==> config.mk <==
export PLATFORM = asap7
export DESIGN_NAME = regr2w_seq_flat
export DESIGN_NICKNAME = d
export VERILOG_FILES = /design/src/rtl/regr2w_seq_if.sv /design/src/rtl/regr2w_seq.sv /design/src/flat_wrapper.sv
export SDC_FILE = /design/constraint.sdc
export NUM_CORES = 1
export LEC_CHECK = 0
export BUFFER_PORTS_ARGS = -buffer_cell BUFx2_ASAP7_75t_R
export CORE_MARGIN = 1
export CORE_UTILIZATION = 46
export CORNER = TC
export DETAILED_ROUTE_END_ITERATION = 12
export PLACE_DENSITY = 0.72
export SKIP_LAST_GASP = 1
export SLEW_MARGIN = 15
export SYNTH_ARGS = -nofsm -noshare
export SYNTH_HDL_FRONTEND = slang
export SYNTH_SLANG_ARGS = --single-unit
==> constraint.sdc <==
# times in ps, capacitances in fF
create_clock -name clk -period 1240 [get_ports clk]
set_input_delay 124 -clock clk [delete_from_list [all_inputs] [get_ports clk]]
set_output_delay 124 -clock clk [all_outputs]
set_load 2 [all_outputs]
==> src/rtl/regr2w_seq_if.sv <==
// Handshake bundle for regr2w_seq: request-word input side and
// one-code-at-a-time {_reg, w} output side.
// slave  : the encoder/serializer view.
// master : the control-unit / consumer view.
interface regr2w_seq_if;
    logic        req_valid;
    logic        req_ready;
    logic [15:0] req;
    logic        out_valid;
    logic        out_ready;
    logic [2:0]  _reg;
    logic        w;
    logic        last;
    logic [4:0]  remain;
    logic        done;

    modport slave (
        input  req_valid, req, out_ready,
        output req_ready, out_valid, _reg, w, last, remain, done
    );

    modport master (
        output req_valid, req, out_ready,
        input  req_ready, out_valid, _reg, w, last, remain, done
    );
endinterface

==> src/rtl/regr2w_seq.sv <==
// regr2w_seq: register-select encoder/serializer.
// Takes a 16-bit multi-hot register-control mask and emits one {_reg, w}
// code per output handshake. Bit i of the mask maps to code c = 15 - i.
// Optional feature macro: REGR2W_ROUNDROBIN_EN selects round-robin code
// selection (pointer of last emitted code); default is fixed priority,
// lowest code first.
module regr2w_seq (
    input  logic          clk,
    input  logic          rst,
    regr2w_seq_if.slave   bus
);
    typedef enum logic {
        IDLE = 1'b0,
        EMIT = 1'b1
    } state_e;

    state_e      state_q, state_d;
    logic [15:0] pend_q, pend_d;
    logic [4:0]  remain_q, remain_d;
    logic        done_q, done_d;
    logic [3:0]  sel_code;
    logic [4:0]  req_count;

    // Number of set bits in the incoming word, loaded into the remain counter on accept.
    always_comb begin
        req_count = 5'd0;
        for (int i = 0; i < 16; i++) begin
            req_count = req_count + 5'(bus.req[i]);
        end
    end

`ifdef REGR2W_ROUNDROBIN_EN
    logic [3:0] ptr_q, ptr_d;
    logic [3:0] cand;

    // Round-robin pick: first pending code at ptr+1, ptr+2, ... (mod 16); smallest offset wins.
    always_comb begin
        sel_code = 4'd0;
        cand     = 4'd0;
        for (int k = 16; k >= 1; k--) begin
            cand = ptr_q + 4'(k);
            if (pend_q[4'd15 - cand]) begin
                sel_code = cand;
            end
        end
    end
`else
    // Fixed-priority pick: lowest pending code, i.e. highest set mask bit.
    always_comb begin
        sel_code = 4'd0;
        for (int c = 15; c >= 0; c--) begin
            if (pend_q[15 - c]) begin
                sel_code = 4'(c);
            end
        end
    end
`endif

    // Next-state logic for the IDLE/EMIT sequencer, pending mask, counter and done pulse.
    always_comb begin
        state_d  = state_q;
        pend_d   = pend_q;
        remain_d = remain_q;
        done_d   = 1'b0;
`ifdef REGR2W_ROUNDROBIN_EN
        ptr_d    = ptr_q;
`endif
        case (state_q)
            IDLE: begin
                if (bus.req_valid) begin
                    if (bus.req != 16'd0) begin
                        pend_d   = bus.req;
                        remain_d = req_count;
                        state_d  = EMIT;
                    end else begin
                        // An empty word is serviced immediately.
                        done_d = 1'b1;
                    end
                end
            end
            EMIT: begin
                if (bus.out_ready) begin
                    pend_d   = pend_q & ~(16'h8000 >> sel_code);
                    remain_d = remain_q - 5'd1;
`ifdef REGR2W_ROUNDROBIN_EN
                    ptr_d    = sel_code;
`endif
                    if (remain_q == 5'd1) begin
                        state_d = IDLE;
                        done_d  = 1'b1;
                    end
                end
            end
            default: begin
                state_d = IDLE;
            end
        endcase
    end

    // State registers; reset abandons any word in flight without a done pulse.
    always_ff @(posedge clk) begin
        if (rst) begin
            state_q  <= IDLE;
            pend_q   <= 16'd0;
            remain_q <= 5'd0;
            done_q   <= 1'b0;
`ifdef REGR2W_ROUNDROBIN_EN
            ptr_q    <= 4'd15;
`endif
        end else begin
            state_q  <= state_d;
            pend_q   <= pend_d;
            remain_q <= remain_d;
            done_q   <= done_d;
`ifdef REGR2W_ROUNDROBIN_EN
            ptr_q    <= ptr_d;
`endif
        end
    end

    // Code fields are forced to zero outside EMIT so idle outputs match reset values.
    assign bus.req_ready = (state_q == IDLE);
    assign bus.out_valid = (state_q == EMIT);
    assign bus._reg      = (state_q == EMIT) ? sel_code[3:1] : 3'd0;
    assign bus.w         = (state_q == EMIT) ? sel_code[0] : 1'b0;
    assign bus.last      = (state_q == EMIT) && (remain_q == 5'd1);
    assign bus.remain    = remain_q;
    assign bus.done      = done_q;

endmodule

==> src/flat_wrapper.sv <==
// flat-port wrapper written by rule: the top's interface ports become plain ports
module regr2w_seq_flat 
  (clk, rst, bus_req_valid, bus_req, bus_out_ready, bus_req_ready, bus_out_valid, bus__reg, bus_w, bus_last, bus_remain, bus_done);
  regr2w_seq_if bus_i ();
  input  logic clk;
  input  logic rst;
  input wire logic [$bits(bus_i.req_valid)-1:0] bus_req_valid;
  input wire logic [$bits(bus_i.req)-1:0] bus_req;
  input wire logic [$bits(bus_i.out_ready)-1:0] bus_out_ready;
  output wire logic [$bits(bus_i.req_ready)-1:0] bus_req_ready;
  output wire logic [$bits(bus_i.out_valid)-1:0] bus_out_valid;
  output wire logic [$bits(bus_i._reg)-1:0] bus__reg;
  output wire logic [$bits(bus_i.w)-1:0] bus_w;
  output wire logic [$bits(bus_i.last)-1:0] bus_last;
  output wire logic [$bits(bus_i.remain)-1:0] bus_remain;
  output wire logic [$bits(bus_i.done)-1:0] bus_done;
  assign bus_i.req_valid = bus_req_valid;
  assign bus_i.req = bus_req;
  assign bus_i.out_ready = bus_out_ready;
  assign bus_req_ready = bus_i.req_ready;
  assign bus_out_valid = bus_i.out_valid;
  assign bus__reg = bus_i._reg;
  assign bus_w = bus_i.w;
  assign bus_last = bus_i.last;
  assign bus_remain = bus_i.remain;
  assign bus_done = bus_i.done;
  regr2w_seq u_core (.clk(clk), .rst(rst), .bus(bus_i));
endmodule
==> results of run 1 <==
critical path: cells and delay by family:
| kind | cells | cell delay, ps |
|---|---|---|
| AOI/OAI and AO/OA | 2 | 52 |
| xor gates and xnor gates | 3 | 113 |
| adders and majority gates | 6 | 246 |
| buffers and inverters | 6 | 112 |
| and+or+nand+nor | 1 | 8 |
power breakdown:
part | internal, mW | leakage (nW) | switching, mW | total [mW]
clock | 0.00331 | 0.273 | 0.00712 | 0.0104
sequential | 0.0257 | 5.15 | 0.00307 | 0.0288
combinational | 0.0282 | 19.5 | 0.0305 | 0.0587
how the worst max path moves through the flow:
| stage | startpoint | endpoint | slack [ps] | cells after the start |
|---|---|---|---|---|
| 2_1_floorplan | bus_req[1] | u_core.bus.remain[2] | 606 | 17 |
| 3_3_place_gp | bus_req[0] | u_core.bus.remain[2] | 576 | 18 |
| 3_5_place_dp | bus_req[0] | u_core.bus.remain[2] | 562 | 18 |
| 4_1_cts | bus_req[0] | u_core.bus.remain[2] | 614 | 18 |
| 5_1_grt | bus_req[0] | u_core.bus.remain[2] | 596 | 18 |
| 6_report | bus_req[0] | u_core.bus.remain[2] | 619 | 18 |
cells in the mapped netlist, drive strengths merged:
master,n
OA21,12
DFFHQN,23
NOR2,8
AND2,15
OAI21,4
MAJ,2
NAND3,3
AO22,2
AOI221,1
AOI21,1
FA,10
OA211,8
OR4,5
OR3,3
INV,51
OR5,5
OR2,4
OAI22,1
AO32,11
AND4,8
AND5,1
OA22,1
AO21,23
AND3,23
XNOR2,6
NAND2,14
AOI211,5
BUF,14
routing by layer:
metal  global-route usage  vias up
M3                 0.1521      172
M4                0.01808       22
M7                      0        -
M1                      -      937
M2                 0.2044     1306
M6                      0        0
M5                0.02314        0
kinds of logic after synthesis:
logic type                 after synthesis  synth area share
AOI/OAI and AO/OA                       69            0.2608
xor gates and xnor gates                 6           0.03272
adders and majority gates               12           0.07833
buffers and inverters                   65            0.1155
DFF                                     23            0.2281
and+or+nand+nor                         89            0.2846
final cells by class:
class / instances / area, sq um / area share
multi-input combinational: 176 / 19.30 / 0.5913
timing repair buffer: 33 / 2.420 / 0.07414
tap: 58 / 1.691 / 0.05181
sequential: 23 / 6.707 / 0.2054
inverter: 51 / 2.231 / 0.06833
clock buffer: 4 / 0.2916 / 0.008933
flip-flops by register name, summed over array words and instances, names as in the netlist:
signal	count
u_core.bus.done	1
u_core.pend_q	16
u_core.bus.remain	5
u_core.bus.out_valid	1
==> impl_metrics.csv, run 1 <==
group,metric,value,unit
cts,clock_latency,51,ps
logic_synthesis,yosysWarningCount,1,
logic_synthesis,synth_seq_cells,23,
setup_path,critical_path_arrival,656,ps
routing,drt_pre_antenna_iters,4,
placed_design,gp_congestion,0.5432,
timing,finalCritPeriodShare,0.5008,
cts,cts_setup_buffers,0,
pwr,ir_drop,0.5183,mV
run_status,status,"finished, final reports clean",
cts,ctsHtreeMaxLevel,1,
timing,tns,0,ps
cts,numCtsBuffers,3,
timing,period_needed,621.0,ps
cts,clock-sinks,23,
floorplan,start_util,0.4731,
routing,highest_layer,"M5",
routing,via_per_inst,7.064,
cells_and_area,nNetsFinal,318,
placed_design,dpl_worst_slack,561.6,ps
placed_design,dpl.cell_count,341,
cells_and_area,antennaDiodeCount,0,
min_path,worstHoldPathCells,1,
cts,root_buffer,"BUFx2",
floorplan,die_w,9.995,um
timing,finalSetupViolCount,0,
setup_path,crit_top_cell,"FAx1",
min_path,hp-class,"reg -> reg",
setup_path,critPathLaunchType,"input pin",
routing,antenna_left,0,
global_routing,grt_usage,0.08200,
cells_and_area,drive_gt1_frac,0.2962,
routing,wl_per_cell,1.881,um
timing,worstMarginPinSlew,158.6,ps
routing,drt_iter0_markers,49,
logic_synthesis,synthCells,264,
floorplan,io_pins,33,
logic_synthesis,synth_cell_types,31,
setup_path,r2r_cells,6,
cells_and_area,layout_commonest_cell,"INVx1",
floorplan,row_count,29,
global_routing,grt_pass1_wl,1.053,mm
setup_path,cp_max_fo,4,
timing,holdWs,66.58,ps
floorplan,die_area,99.90,sq um
timing,finalClockSkew,5.558,ps
placed_design,hpwlAfterDp,513.2,um
timing,fmax,1.610,GHz
pwr,power,0.09797,mW
cells_and_area,final_util,0.5252,
routing,vias,2437,
pwr,p_leak,24.92,nW
timing,slew_headroom,0.5044,
cells_and_area,layout_common_cells,"INVx1, BUFx2, AO21x1, AND3x1, DFFHQNx1",
setup_path,crit_slowest_cell,"FAx1",
logic_synthesis,synthesis.nets,294,
floorplan,die_h,9.995,um
timing,drv_slew,0,
logic_synthesis,synth_top_area_share,0.2281,
cells_and_area,area_delta_synth_final,11.01,%
cts,hold_buffers,0,
setup_path,critPathCaptureType,"flop",
global_routing,grt_pass1_vias,2252,
cts,cts_tree,"built",
cts,cts_resized,0,
global_routing,gr-total-overflow,0,
cts,clockBufferDepth,2,
placed_design,port_buffers,32,
logic_synthesis,synth_area_per_cell,0.1114,sq um
setup_path,r2r_end,"u_core.pend_q[9]",
cells_and_area,final_cell_area,32.64,sq um
routing,wl,649,um
setup_path,critPathKind,"in -> reg",
setup_path,crit_required,1275,ps
timing,grt_setup_unrepaired,"false",
routing,drc_errors,0,
logic_synthesis,post-synth-top-area-cell,"DFFHQNx1",
floorplan,core_area,62.15,sq um
routing,drt-m2-wl,260,um
routing,m4_length,71,um
placed_design,dpl_cell_area,32.35,sq um
setup_path,worstReg2RegStart,"u_core.bus.out_valid",
setup_path,worstPathCellList,"BUFx2, XNOR2x2, FAx1, INVx1, FAx1, INVx1, FAx1, INVx1, FAx1, INVx1, FAx1, INVx1, FAx1, XNOR2x2, XNOR2x2, NAND2x1, OA211x2, AOI211x1",
logic_synthesis,syn_area,29.41,sq um
timing,final_hold_viol_count,0,
min_path,hold_start,"u_core.bus.remain[2]",
timing,setup_ws,619.0,ps
routing,dr_wl_m3,296,um
logic_synthesis,seq_area_frac_synth,0.2281,
setup_path,max_stage_delay,55,ps
min_path,min_delay_worst_endpoint,"u_core.bus.remain[2]",
logic_synthesis,synth_area_leaders,"DFFHQNx1, INVx1, FAx1",
global_routing,grt_max_degree,32,
cells_and_area,fillers,355,
run,maxCapViolCount,0,
cts,cts.clk_slew.worst_paths,44,ps
pwr,powerDensity,3001,mW/mm^2
cells_and_area,finalNonFillerCells,345,
setup_path,reg2reg_slack,867,ps
No activity file was read; power rests on OpenSTA's default activity.
==> run 2: changes to the inputs <==
==> constraint.sdc (replaced) <==
# times in ps, capacitances in fF
create_clock -name clk -period 615 [get_ports clk]
set_input_delay 61.5 -clock clk [delete_from_list [all_inputs] [get_ports clk]]
set_output_delay 61.5 -clock clk [all_outputs]
set_load 2 [all_outputs]
==> run 2 against run 1 <==
Net effect:
- die area unchanged
- via count rose by 1.2%
- worst hold slack got worse by 42 ps
- sequential power grew 100%
- cell count is the same
- non-clock buffer count stayed put
- core utilization is the same
- largest cell class unchanged
- clock power up 100%
- global-route usage is 0.15 points lower
- wire length is 1.8% lower
==> impl_metrics.csv, run 2 (synthesis results as in run 1) <==
group,metric,value,unit
setup_path,r2r_end,"u_core.pend_q[9]",
timing,worstMarginPinSlew,155.5,ps
run_status,status,"finished, final reports clean",
cts,cts_setup_buffers,0,
routing,drc_errors,0,
cells_and_area,layout_common_cells,"INVx1, BUFx2, AO21x1, AND3x1, DFFHQNx1",
cts,root_buffer,"BUFx2",
routing,vias,2466,
cts,clockBufferDepth,2,
cells_and_area,layout_commonest_cell,"INVx1",
cts,cts_tree,"built",
routing,wl,637,um
cells_and_area,finalNonFillerCells,345,
cts,ctsHtreeMaxLevel,1,
floorplan,die_h,9.995,um
pwr,powerDensity,6045,mW/mm^2
min_path,worstHoldPathCells,2,
pwr,switching_share,0.4147,
setup_path,worstReg2RegStart,"u_core.bus.out_valid",
timing,drv_slew,0,
setup_path,r2r_cells,6,
pwr,p_leak,24.92,nW
global_routing,grt_pass1_vias,2222,
setup_path,cp_max_fo,4,
floorplan,start_util,0.4731,
timing,grt_setup_unrepaired,"false",
setup_path,crit_required,650,ps
floorplan,die_area,99.90,sq um
global_routing,grt_usage,0.08048,
cts,clock-sinks,23,
floorplan,die_w,9.995,um
timing,fmax,1.798,GHz
placed_design,hpwlAfterDp,508.8,um
global_routing,grt_max_degree,30,
timing,final_hold_viol_count,0,
placed_design,dpl_worst_slack,3.131,ps
timing,tns,0,ps
cells_and_area,final_cell_area,32.64,sq um
routing,drt_iter0_markers,88,
cells_and_area,largest-register,"u_core.pend_q",
routing,wl_per_cell,1.846,um
min_path,hold_start,"rst",
min_path,hp-class,"in -> reg",
pwr,combPwrFrac,0.599,
global_routing,m3_usage,0.1439,
placed_design,gp_congestion,0.5599,
run,maxCapViolCount,0,
pwr,ir_drop,1.244,mV
timing,setup_ws,58.87,ps
timing,period_needed,556.1,ps
cts,numCtsBuffers,3,
floorplan,row_count,29,
cells_and_area,drive_gt1_frac,0.2962,
setup_path,critPathKind,"in -> reg",
timing,slew_headroom,0.5142,
timing,finalSetupViolCount,0,
placed_design,dpl_cell_area,32.35,sq um
pwr,p_clk_frac,0.106,
pwr,seq_power_share,0.295,
cells_and_area,area_delta_synth_final,11.01,%
pwr,p_int,0.1155,mW
placed_design,dpl.cell_count,341,
floorplan,core_area,62.15,sq um
setup_path,reg2reg_slack,242,ps
setup_path,critPathCaptureType,"flop",
global_routing,grt_pass1_wl,1.034,mm
pwr,p_sw,0.08183,mW
setup_path,crit_start,"bus_req[1]",
min_path,min_delay_worst_endpoint,"u_core.pend_q[12]",
cells_and_area,largest_register_ffs,16,
cts,hold_buffers,0,
floorplan,io_pins,33,
routing,via_per_inst,7.148,
cells_and_area,nNetsFinal,318,
placed_design,port_buffers,32,
global_routing,use_m4,0.01931,
cells_and_area,antennaDiodeCount,0,
global_routing,gr-total-overflow,0,
setup_path,critPathLaunchType,"input pin",
setup_path,critical_path_arrival,591,ps
cts,clock_latency,50,ps
timing,holdWs,25.01,ps
global_routing,grt_use_m2,0.1979,
global_routing,grt-busiest-layer,"M2",
cts,cts_resized,0,
timing,finalClockSkew,4.895,ps
routing,antenna_left,0,
timing,finalCritPeriodShare,0.9043,
cts,cts.clk_slew.worst_paths,42,ps
routing,drt_pre_antenna_iters,3,
-- run 2: cell counts in the layout (fill, tap and decap cells not counted) --
No cell type changed its count.
-- run 2: worst max-delay path by stage --
| stage | slack, ps | end |
|---|---|---|
| floorplan | 43 | u_core.bus.remain[2] |
| global placement | 15 | u_core.bus.remain[2] |
| detailed placement | 3 | u_core.bus.remain[2] |
| CTS | 56 | u_core.bus.remain[2] |
| global route | 33 | u_core.bus.remain[2] |
| finish | 59 | u_core.bus.remain[2] |
-- run 2: per-layer routing --
metal | wire (um) | vias to the layer above
M6 | 0 | 0
M5 | 27 | 0
M7 | 0 | -
M2 | 248 | 1322
M1 | - | 937
M4 | 73 | 26
M3 | 287 | 181
-- run 2: power by group through the flow --
stage	combinational [mW]	clock [mW]	sequential, mW
after detailed placement	0.118	0	0.0603
final	0.118	0.0209	0.0583
after floorplan	0.105	0	0.0590
after CTS	0.118	0.0208	0.0582
after global routing	0.124	0.0221	0.0587
after global placement	0.117	0	0.0602
-- run 2: layout make-up --
class,count,area [sq um]
multi-input cells,176,19.30
well taps,58,1.691
flip-flops and latches,23,6.707
inverters,51,2.231
clock buffers,4,0.2916
fillers,364,29.51
repair buffers,33,2.420
-- run 2: metrics by stage --
stage            util  total power, mW
6_report       0.5252           0.1973
5_1_grt        0.5252           0.2046
4_1_cts        0.5252           0.1972
3_5_place_dp   0.5205           0.1783
3_3_place_gp   0.5205           0.1773
2_1_floorplan       -           0.1644
-- run 2: critical path, cell delays in order --
cell      delay [ps]
BUFx2             19
XNOR2x2           38
FAx1              41
INVx1             17
FAx1              38
INVx1             19
FAx1              55
INVx1             17
FAx1              45
INVx1             17
FAx1              33
INVx1             22
FAx1              33
XNOR2x2           45
XNOR2x2           29
NAND2x1            8
OA211x2           37
AOI211x1          15
==> run 3: changes to the inputs <==
==> constraint.sdc (replaced) <==
# times in ps, capacitances in fF
create_clock -name clk -period 670 [get_ports clk]
set_input_delay 67 -clock clk [delete_from_list [all_inputs] [get_ports clk]]
set_output_delay 67 -clock clk [all_outputs]
set_load 2 [all_outputs]
==> run 3 against run 2 <==
Net effect:
- critical path depth is the same
- clock skew shrank 0.83 ps
- total power decreased by 8.4%
- highest routed layer unchanged
- die area did not move
- critical endpoint unchanged
- register-to-register slack better by 55 ps
==> impl_metrics.csv, run 3 (synthesis results as in run 1) <==
group,metric,value,unit
run_status,status,"finished, final reports clean",
cells_and_area,layout_common_cells,"INVx1, BUFx2, AO21x1, AND3x1, DFFHQNx1",
timing,finalSetupViolCount,0,
global_routing,grt_usage,0.08123,
setup_path,r2r_cells,6,
floorplan,die_h,9.995,um
timing,fmax,1.756,GHz
setup_path,critPathCaptureType,"flop",
timing,final_hold_viol_count,0,
setup_path,critical_path_arrival,604,ps
placed_design,gp_congestion,0.5628,
cts,clockBufferDepth,2,
setup_path,worstReg2RegStart,"u_core.bus.out_valid",
setup_path,crit_slowest_cell,"FAx1",
timing,worstMarginPinSlew,154.3,ps
routing,vias,2450,
run,maxCapViolCount,0,
routing,wl_per_cell,1.852,um
timing,slew_headroom,0.5178,
setup_path,worstPathCellList,"BUFx2, XNOR2x2, FAx1, INVx1, FAx1, INVx1, FAx1, INVx1, FAx1, INVx1, FAx1, INVx1, FAx1, XNOR2x2, XNOR2x2, NAND2x1, OA211x2, AOI211x1",
setup_path,cp_max_fo,4,
cts,clock_latency,49,ps
routing,m4_length,73,um
routing,wl,639,um
cells_and_area,area_delta_synth_final,11.01,%
cts,cts_tree,"built",
setup_path,critPathLaunchType,"input pin",
timing,finalCritPeriodShare,0.8501,
timing,setup_ws,100.4,ps
cts,cts_setup_buffers,0,
global_routing,grt_pass1_vias,2247,
cts,ctsHtreeMaxLevel,1,
placed_design,port_buffers,32,
floorplan,io_pins,33,
cells_and_area,largest-register,"u_core.pend_q",
routing,drt_pre_antenna_iters,6,
floorplan,die_w,9.995,um
cts,cts_resized,0,
placed_design,hpwlAfterDp,510.2,um
global_routing,gr-total-overflow,0,
global_routing,grt_max_degree,30,
floorplan,core_area,62.15,sq um
cts,numCtsBuffers,3,
cells_and_area,regArea,6.707,sq um
cts,clock-sinks,23,
cts,hold_buffers,0,
timing,tns,0,ps
pwr,ir_drop,1.108,mV
setup_path,crit_required,704,ps
floorplan,die_area,99.90,sq um
setup_path,r2r_end,"u_core.pend_q[9]",
cells_and_area,drive_gt1_frac,0.2962,
setup_path,max_stage_delay,58,ps
cts,root_buffer,"BUFx2",
cells_and_area,antennaDiodeCount,0,
cells_and_area,fillers,352,
cts,cts.clk_slew.worst_paths,40,ps
timing,grt_setup_unrepaired,"false",
setup_path,crit_top_cell,"FAx1",
cells_and_area,layout_commonest_cell,"INVx1",
routing,via_per_inst,7.101,
routing,drt-m2-wl,253,um
timing,period_needed,569.6,ps
pwr,p_leak,24.92,nW
floorplan,start_util,0.4731,
timing,finalClockSkew,4.067,ps
pwr,powerDensity,5538,mW/mm^2
routing,drt_iter0_markers,90,
setup_path,crit_start,"bus_req[0]",
setup_path,cp-endpoint,"u_core.bus.remain[2]",
setup_path,reg2reg_slack,297,ps
timing,drv_slew,0,
cells_and_area,multiInputGateArea,19.30,sq um
setup_path,critPathKind,"in -> reg",
floorplan,row_count,29,
routing,dr_wl_m3,294,um
cells_and_area,final_util,0.5252,
routing,drc_errors,0,
routing,antenna_left,0,
min_path,hp-class,"in -> reg",
cells_and_area,nNetsFinal,318,
cells_and_area,largest_register_ffs,16,
placed_design,dpl_worst_slack,47.48,ps
global_routing,grt_pass1_wl,1.047,mm
==> run 3: cell counts in the layout (fill, tap and decap cells not counted) <==
No cell type changed its count.
==> run 3: worst min path at each step <==
| stage | cells after the start | endpoint | startpoint | slack [ps] |
|---|---|---|---|---|
| after floorplan | 1 | u_core.bus.remain[2] | u_core.bus.remain[2] | 62 |
| final | 2 | u_core.bus.remain[2] | rst | 31 |
| after global routing | 2 | u_core.bus.remain[2] | rst | 31 |
| after CTS | 2 | u_core.bus.remain[2] | rst | 32 |
| after global placement | 1 | u_core.bus.remain[2] | u_core.bus.remain[2] | 66 |
| after detailed placement | 1 | u_core.bus.remain[2] | u_core.bus.remain[2] | 67 |
==> run 3: report_power, final <==
group / internal, mW / switching [mW] / total [mW]
clock network: 0.00612 / 0.0127 / 0.0188
logic: 0.0523 / 0.0562 / 0.108
registers: 0.0476 / 0.00587 / 0.0535
total: 0.106 / 0.0747 / 0.181
==> run 3: routing by layer <==
metal | track usage | share of wire | vias up
M3 | 0.1496 | 0.46 | 177
M7 | 0 | 0 | -
M4 | 0.01849 | 0.11 | 23
M2 | 0.2042 | 0.40 | 1313
M1 | - | - | 937
M6 | 0 | 0 | 0
M5 | 0.02185 | 0.027 | 0
==> run 3: area by class of cell <==
| class | count | share of cell area |
|---|---|---|
| well taps | 58 | 0.05181 |
| inverters | 51 | 0.06833 |
| flip-flops and latches | 23 | 0.2054 |
| repair buffers | 33 | 0.07414 |
| multi-input cells | 176 | 0.5913 |
| clock buffers | 4 | 0.008933 |
==> run 3: critical path, delay by kind of cell <==
| family | cells | cell delay [ps] |
|---|---|---|
| compound gates | 2 | 51 |
| fa+ha+maj | 6 | 249 |
| xor+xnor | 3 | 113 |
| simple gates | 1 | 8 |
| buf+inv | 6 | 114 |
==> run 3: stage by stage <==
| stage | hold slack, ps | instance area, sq um | total power [mW] | std cells |
|---|---|---|---|---|
| global placement | 66.30 | 32.35 | 0.1624 | 341 |
| finish | 30.69 | 32.64 | 0.1808 | 345 |
| detailed placement | 66.52 | 32.35 | 0.1631 | 341 |
| floorplan | 62.06 | 29.41 | 0.1509 | 264 |
| CTS | 31.77 | 32.64 | 0.1803 | 345 |
| global route | 31.15 | 32.64 | 0.1873 | 345 |
